`src/rtl/md_pkg.sv`:
```
// ---------------------------------------------------------------------------
// md_pkg
//   Shared definitions for the MD (mult/div) issue path.
//
//   This package holds:
//     - MDC_*        4-bit MD-class op codes carried down the pipeline.
//     - MD_OP_*      3-bit op codes understood by the MD unit.
//     - E_MF_SEL_*   E-stage result mux selects.
//     - md_state_t   issue-controller FSM states.
//     - md_dec_t     decoded view of an MD-class op.
//     - md_decode()  combinational decode/map from MDC_* to md_dec_t.
// ---------------------------------------------------------------------------
package md_pkg;

    localparam logic [3:0] MDC_NONE  = 4'd0;
    localparam logic [3:0] MDC_MULT  = 4'd1;
    localparam logic [3:0] MDC_MULTU = 4'd2;
    localparam logic [3:0] MDC_DIV   = 4'd3;
    localparam logic [3:0] MDC_DIVU  = 4'd4;
    localparam logic [3:0] MDC_MTHI  = 4'd5;
    localparam logic [3:0] MDC_MTLO  = 4'd6;
    localparam logic [3:0] MDC_MFHI  = 4'd7;
    localparam logic [3:0] MDC_MFLO  = 4'd8;

    localparam logic [2:0] MD_OP_MULTU = 3'b000;
    localparam logic [2:0] MD_OP_MULT  = 3'b001;
    localparam logic [2:0] MD_OP_DIVU  = 3'b010;
    localparam logic [2:0] MD_OP_DIV   = 3'b011;

    localparam logic [1:0] E_MF_SEL_ALU = 2'b00;
    localparam logic [1:0] E_MF_SEL_HI  = 2'b01;
    localparam logic [1:0] E_MF_SEL_LO  = 2'b10;

    typedef enum logic {
        ST_IDLE = 1'b0,
        ST_RUN  = 1'b1
    } md_state_t;

    typedef struct packed {
        logic       is_issue;   // mult/multu/div/divu: starts the MD unit
        logic       is_div;     // selects the div latency for the busy counter
        logic [2:0] md_op;      // MD unit op code (MULTU when not issuing)
        logic       is_mthi;
        logic       is_mtlo;
        logic [1:0] mf_sel;     // E result mux select for mfhi/mflo
    } md_dec_t;

    // Codes 9..15 fall into the default arm and decode exactly like MDC_NONE.
    function automatic md_dec_t md_decode(input logic [3:0] op);
        md_dec_t d;
        d          = '0;
        d.md_op    = MD_OP_MULTU;
        d.mf_sel   = E_MF_SEL_ALU;
        case (op)
            MDC_MULT:  begin d.is_issue = 1'b1; d.md_op = MD_OP_MULT;  end
            MDC_MULTU: begin d.is_issue = 1'b1; d.md_op = MD_OP_MULTU; end
            MDC_DIV:   begin d.is_issue = 1'b1; d.is_div = 1'b1; d.md_op = MD_OP_DIV;  end
            MDC_DIVU:  begin d.is_issue = 1'b1; d.is_div = 1'b1; d.md_op = MD_OP_DIVU; end
            MDC_MTHI:  d.is_mthi = 1'b1;
            MDC_MTLO:  d.is_mtlo = 1'b1;
            MDC_MFHI:  d.mf_sel  = E_MF_SEL_HI;
            MDC_MFLO:  d.mf_sel  = E_MF_SEL_LO;
            default:   ;
        endcase
        return d;
    endfunction

    // True for any real MD-class op (1..8); 0 and 9..15 are not MD-class.
    function automatic logic md_is_md_class(input logic [3:0] op);
        return (op >= MDC_MULT) && (op <= MDC_MFLO);
    endfunction

endpackage

```
`src/rtl/md_issue_ctrl.sv`:
```
// ---------------------------------------------------------------------------
// md_issue_ctrl
//   E-stage issue/stall controller in front of the MD (mult/div) unit.
//   Decodes the MD-class op in E, drives the MD start/op/HI/LO write strobes
//   and operands, mirrors the MD busy window with a private latency counter,
//   stalls D while an MD-class instruction there must wait, selects the
//   HI/LO read for mfhi/mflo, and flags any disagreement with md_busy.
//
//   Parameters
//     MULT_CYCLES  busy cycles after a mult/multu start edge (= MD mult latency)
//     DIV_CYCLES   busy cycles after a div/divu start edge  (= MD div latency)
//     CNT_W        counter width, 2**CNT_W > max(MULT_CYCLES, DIV_CYCLES)
//
//   Ports
//     clk, reset          posedge clock, asynchronous active-high reset
//     d_md_op[3:0]        MD-class op of the instruction in D
//     e_md_op[3:0]        MD-class op of the instruction in E
//     e_valid, e_flush    E slot holds a real instruction / is killed
//     e_rs, e_rt[31:0]    forwarded operands in E
//     md_busy             busy flag from the MD unit
//     md_start            MD start strobe (combinational)
//     md_op[2:0]          MD op code, 000 when not issuing
//     md_hi_write/lo      mthi / mtlo strobes
//     md_a, md_b[31:0]    MD operands (e_rs / e_rt)
//     e_mf_sel[1:0]       E result mux: 00 ALU, 01 HI, 10 LO
//     stall_d             freeze PC and IF/ID, bubble into ID/EX
//     md_err              sticky tracker/issue consistency error
// ---------------------------------------------------------------------------
module md_issue_ctrl
    import md_pkg::*;
#(
    parameter int MULT_CYCLES = 5,
    parameter int DIV_CYCLES  = 10,
    parameter int CNT_W       = 4
) (
    input  logic        clk,
    input  logic        reset,
    input  logic [3:0]  d_md_op,
    input  logic [3:0]  e_md_op,
    input  logic        e_valid,
    input  logic        e_flush,
    input  logic [31:0] e_rs,
    input  logic [31:0] e_rt,
    input  logic        md_busy,
    output logic        md_start,
    output logic [2:0]  md_op,
    output logic        md_hi_write,
    output logic        md_lo_write,
    output logic [31:0] md_a,
    output logic [31:0] md_b,
    output logic [1:0]  e_mf_sel,
    output logic        stall_d,
    output logic        md_err
);

    md_state_t          r_state;
    md_state_t          w_state_nxt;
    logic [CNT_W-1:0]   r_cnt;
    logic [CNT_W-1:0]   w_cnt_nxt;
    logic               r_err;

    md_dec_t            w_dec;
    logic               w_live;
    logic               w_issue_req;
    logic               w_idle;
    logic               w_busy_i;
    logic               w_err_set;

    assign w_dec       = md_decode(e_md_op);
    assign w_live      = e_valid & ~e_flush;
    assign w_issue_req = w_live & w_dec.is_issue;
    assign w_idle      = (r_state == ST_IDLE);
    assign w_busy_i    = (r_state == ST_RUN);

    // E-stage MD strobes: nothing may be started or written while MD is busy.
    assign md_start    = w_issue_req & w_idle;
    assign md_op       = md_start ? w_dec.md_op : MD_OP_MULTU;
    assign md_hi_write = w_live & w_dec.is_mthi & w_idle;
    assign md_lo_write = w_live & w_dec.is_mtlo & w_idle;
    assign md_a        = e_rs;
    assign md_b        = e_rt;
    assign e_mf_sel    = e_valid ? w_dec.mf_sel : E_MF_SEL_ALU;

    // The issue cycle itself stalls D too, so the stall spans 1 + latency cycles.
    assign stall_d     = md_is_md_class(d_md_op) & (md_start | w_busy_i);

    // md_busy rises one edge after start, the same edge our FSM enters RUN,
    // so a straight per-cycle comparison needs no skew compensation.
    assign w_err_set   = (w_busy_i != md_busy) | (w_issue_req & w_busy_i);
    assign md_err      = r_err;

    always_comb begin
        w_state_nxt = r_state;
        w_cnt_nxt   = r_cnt;
        case (r_state)
            ST_IDLE: begin
                if (md_start) begin
                    w_state_nxt = ST_RUN;
                    w_cnt_nxt   = w_dec.is_div ? CNT_W'(DIV_CYCLES) : CNT_W'(MULT_CYCLES);
                end
            end
            ST_RUN: begin
                // A flush in E cannot cancel MD, so RUN always drains to zero.
                if (r_cnt == CNT_W'(1)) begin
                    w_state_nxt = ST_IDLE;
                    w_cnt_nxt   = '0;
                end else begin
                    w_cnt_nxt   = r_cnt - CNT_W'(1);
                end
            end
            default: begin
                w_state_nxt = ST_IDLE;
                w_cnt_nxt   = '0;
            end
        endcase
    end

    always_ff @(posedge clk or posedge reset) begin
        if (reset) begin
            r_state <= ST_IDLE;
            r_cnt   <= '0;
            r_err   <= 1'b0;
        end else begin
            r_state <= w_state_nxt;
            r_cnt   <= w_cnt_nxt;
            if (w_err_set) begin
                r_err <= 1'b1;
            end
        end
    end

endmodule

```
`config.mk`:
```
export PLATFORM = ihp-sg13g2
export DESIGN_NAME = md_issue_ctrl
export DESIGN_NICKNAME = d
export VERILOG_FILES = /design/src/rtl/md_pkg.sv /design/src/rtl/md_issue_ctrl.sv
export SDC_FILE = /design/constraint.sdc
export NUM_CORES = 1
export LEC_CHECK = 0
export BUFFER_PORTS_ARGS = -buffer_cell sg13g2_buf_4
export CORE_MARGIN = 20
export CORE_UTILIZATION = 26
export DETAILED_ROUTE_END_ITERATION = 10
export PLACE_DENSITY = 0.77
export SLEW_MARGIN = 20
export SYNTH_ARGS = -nofsm -noshare
export SYNTH_HDL_FRONTEND = slang
export SYNTH_SLANG_ARGS = --single-unit
export TNS_END_PERCENT = 5
```
`constraint.sdc`:
```
create_clock -name clk -period 0.8 [get_ports clk]
set_input_delay 0.12 -clock clk [delete_from_list [all_inputs] [get_ports clk]]
set_output_delay 0.12 -clock clk [all_outputs]
set_load 0.01 [all_outputs]
```
==> impl_metrics.csv <==
group,metric,value,unit
status,outcome,"finished with violations",
status,failed_checks,"setup timing",
yosys,synth.most_common_cell,"buf_1",
timing,skew,0.00129,ns
layout,diodes,0,
clock_tree,root_buffer,"buf_4",
placed_design,port-buffer-count,21,
critical_path,cp_data_arrival_time,0.79,ns
placed_design,post-place-ws,-0.145,ns
timing,max-slew-margin-rel,0.935,
worst_hold_path,hp-class,"primary input to register",
power_and_ir_drop,ir_worst_vdd,0.00301,V
placed_design,place_inst,101,
layout,stdcell_area,1480,um2
yosys,synth_cell_types,23,
critical_path,endpoint_kind,"output port",
timing,timing.fmax,1100,MHz
clock_tree,cts_buffers,3,
yosys,synth_ff_type,"dfrbpq_1",
die,die_area,12300,um2
timing,period_needed,0.912,ns
layout,stdcell_count,111,
grt,track_usage,0.0293,
timing,rsz0062_at_grt,"yes",
yosys,synth_common_cells,"buf_1, nor2_1, inv_1",
yosys,syn_area,1310,um2
layout,final_nets,190,
die,placementRows,18,
critical_path,worstPathRequired,0.68,ns
yosys,synth_cells,127,
layout,synthToLayoutAreaGrowth,13.3,%
clock_tree,clockBufferDepth,2,
yosys,mappedNetlistNets,204,
detailed_routing,drc,0,
die,tap_cells,0,
placed_design,place_congestion,0.505,
detailed_routing,wire_per_inst,23.0,um
timing,setup_tns,-0.860,ns
grt,grt_pass1_wl,3980,um
detailed_routing,vias,647,
clock_tree,path_clk_slew,0.03,ns
timing,min_period_over_period,1.14,
die,io_pins,151,
layout,drive_gt1_frac,0.333,
clock_tree,clkSinkCount,6,
grt,grt_pass1_vias,662,
yosys,synth_area_per_cell,10.3,um2
placed_design,place_area,1290,um2
yosys,ys_warn_count,1,
detailed_routing,drtAntennaViolNets,0,
timing,worst_slack,-0.112,ns
grt,grt_max_degree,9,
die,initial_core_util,0.273,
power_and_ir_drop,power.leakage,219,nW
grt,overflow,0,
yosys,synth_seq_cells,6,
die,die_w,111,um
clock_tree,insertion_delay,0.16,ns
yosys,synth_top_area_share,0.366,
critical_path,crit_fanout,6,
timing,hold_viol_final,0,
die,die_y,111,um
yosys,seq_area_frac_synth,0.224,
detailed_routing,dr.pass1.iters,4,
clock_tree,cts_tree,"done",
power_and_ir_drop,power.density,940,nW/um2
job,drv_cap,0,
timing,drv_fanout,0,
die,core,4800,um2
clock_tree,htreeDepth,1,
yosys,synthTopCellsByArea,"buf_1, dfrbpq_1, and4_1",
detailed_routing,drtIter0Drc,64,
yosys,synth.largest_area_cell,"buf_1",
timing,drv_slew,0,
critical_path,crit_path_start_kind,"primary input",
detailed_routing,via_per_inst,5.83,
timing,setup_viol,10,
timing,max_slew.worst_pin.slew,0.164,ns
placed_design,hpwl,2020,um
grt,antenna_found_initial,0,
detailed_routing,wl,2550,um
critical_path,critical_path_class,"primary input to output port",
## logic make-up (layout without fill, tap and decap cells)
| logic type | count (synthesis) | count (layout) | share of synthesized area |
|---|---|---|---|
| AOI/OAI and AO/OA | 6 | 6 | 0.0457 |
| DFF | 6 | 6 | 0.224 |
| xor gates and xnor gates | 2 | 2 | 0.0222 |
| muxes | 1 | 1 | 0.0139 |
| other | 1 | 1 | 0.00554 |
| and+or+nand+nor | 38 | 38 | 0.294 |
| buffers and inverters | 73 | 57 | 0.395 |
## routing by layer
metal   global-route usage  wire length (um)  up-vias
Metal1                   -                 -      323
Metal2              0.0778              1430      289
Metal3              0.0394               955       35
Metal4             0.00590               163        0
Metal5                   0                 0        -
## where the power goes
group	internal, mW	switching [mW]	total (mW)
clock network	0.136	0.0647	0.201
registers	0.581	0.0770	0.658
logic	0.297	0.238	0.536
## critical path, stage by stage
cell and delay, ns:
buf_8 0.06, o21ai_1 0.13, and4_1 0.21, nand3_1 0.12, inv_1 0.07, buf_8 0.08
## final timing paths
kind	from	to	slack, ns	depth (start not counted)
min	md_busy	md_err	0.21	3
max in group asynchronous	reset	r_cnt[1]	0.49	2
min reg2reg	md_err	md_err	0.28	1
max	e_md_op[1]	md_op[1]	-0.11	6
min in group asynchronous	reset	r_state	0.29	2
max reg2reg	r_state	r_cnt[2]	-0.08	7
## sequential cells by signal (all words and copies together) (netlist names)
signal and count:
md_err 1, r_cnt 4, r_state 1
## cell type report
type	count	area, um2
tie cells	1	7.26
repair buffers	47	581
fillers	318	3320
clock buffers	3	43.5
flip-flops and latches	6	296
inverters	7	38.1
multi-input cells	47	519
## through the flow
stage	hold WS, ns	utilization	power (mW)
floorplan	0.278	-	1.04
global placement	0.240	0.269	1.12
detailed placement	0.240	0.269	1.14
CTS	0.206	0.296	1.37
global route	0.221	0.309	1.50
finish	0.210	0.309	1.40
## cells in the final DEF (no fill, tap or decap)
cell,n
a21o_1,1
a21oi_1,2
a22oi_1,1
and2_1,1
and2_2,1
and4_1,5
buf_1,23
buf_16,1
buf_2,2
buf_4,19
buf_8,5
dfrbpq_1,5
dfrbpq_2,1
inv_1,7
mux2_1,1
nand2_1,3
nand2_2,1
nand3_1,5
nand3b_1,3
nand4_1,2
nor2_1,4
nor2_2,4
nor2b_2,1
nor3_1,2
nor3_2,1
o21ai_1,2
or2_1,1
or3_1,3
or3_2,1
tielo,1
xnor2_1,1
xor2_1,1
## what timing repair did
item	4_1_cts	5_1_grt
setup buffers	2	5
hold buffers	0	0
gates resized for setup	10	6
hold endpoints to repair	0	0
pin swaps	6	8
setup endpoints to repair	8	12
(Power assumes the default switching activity.)
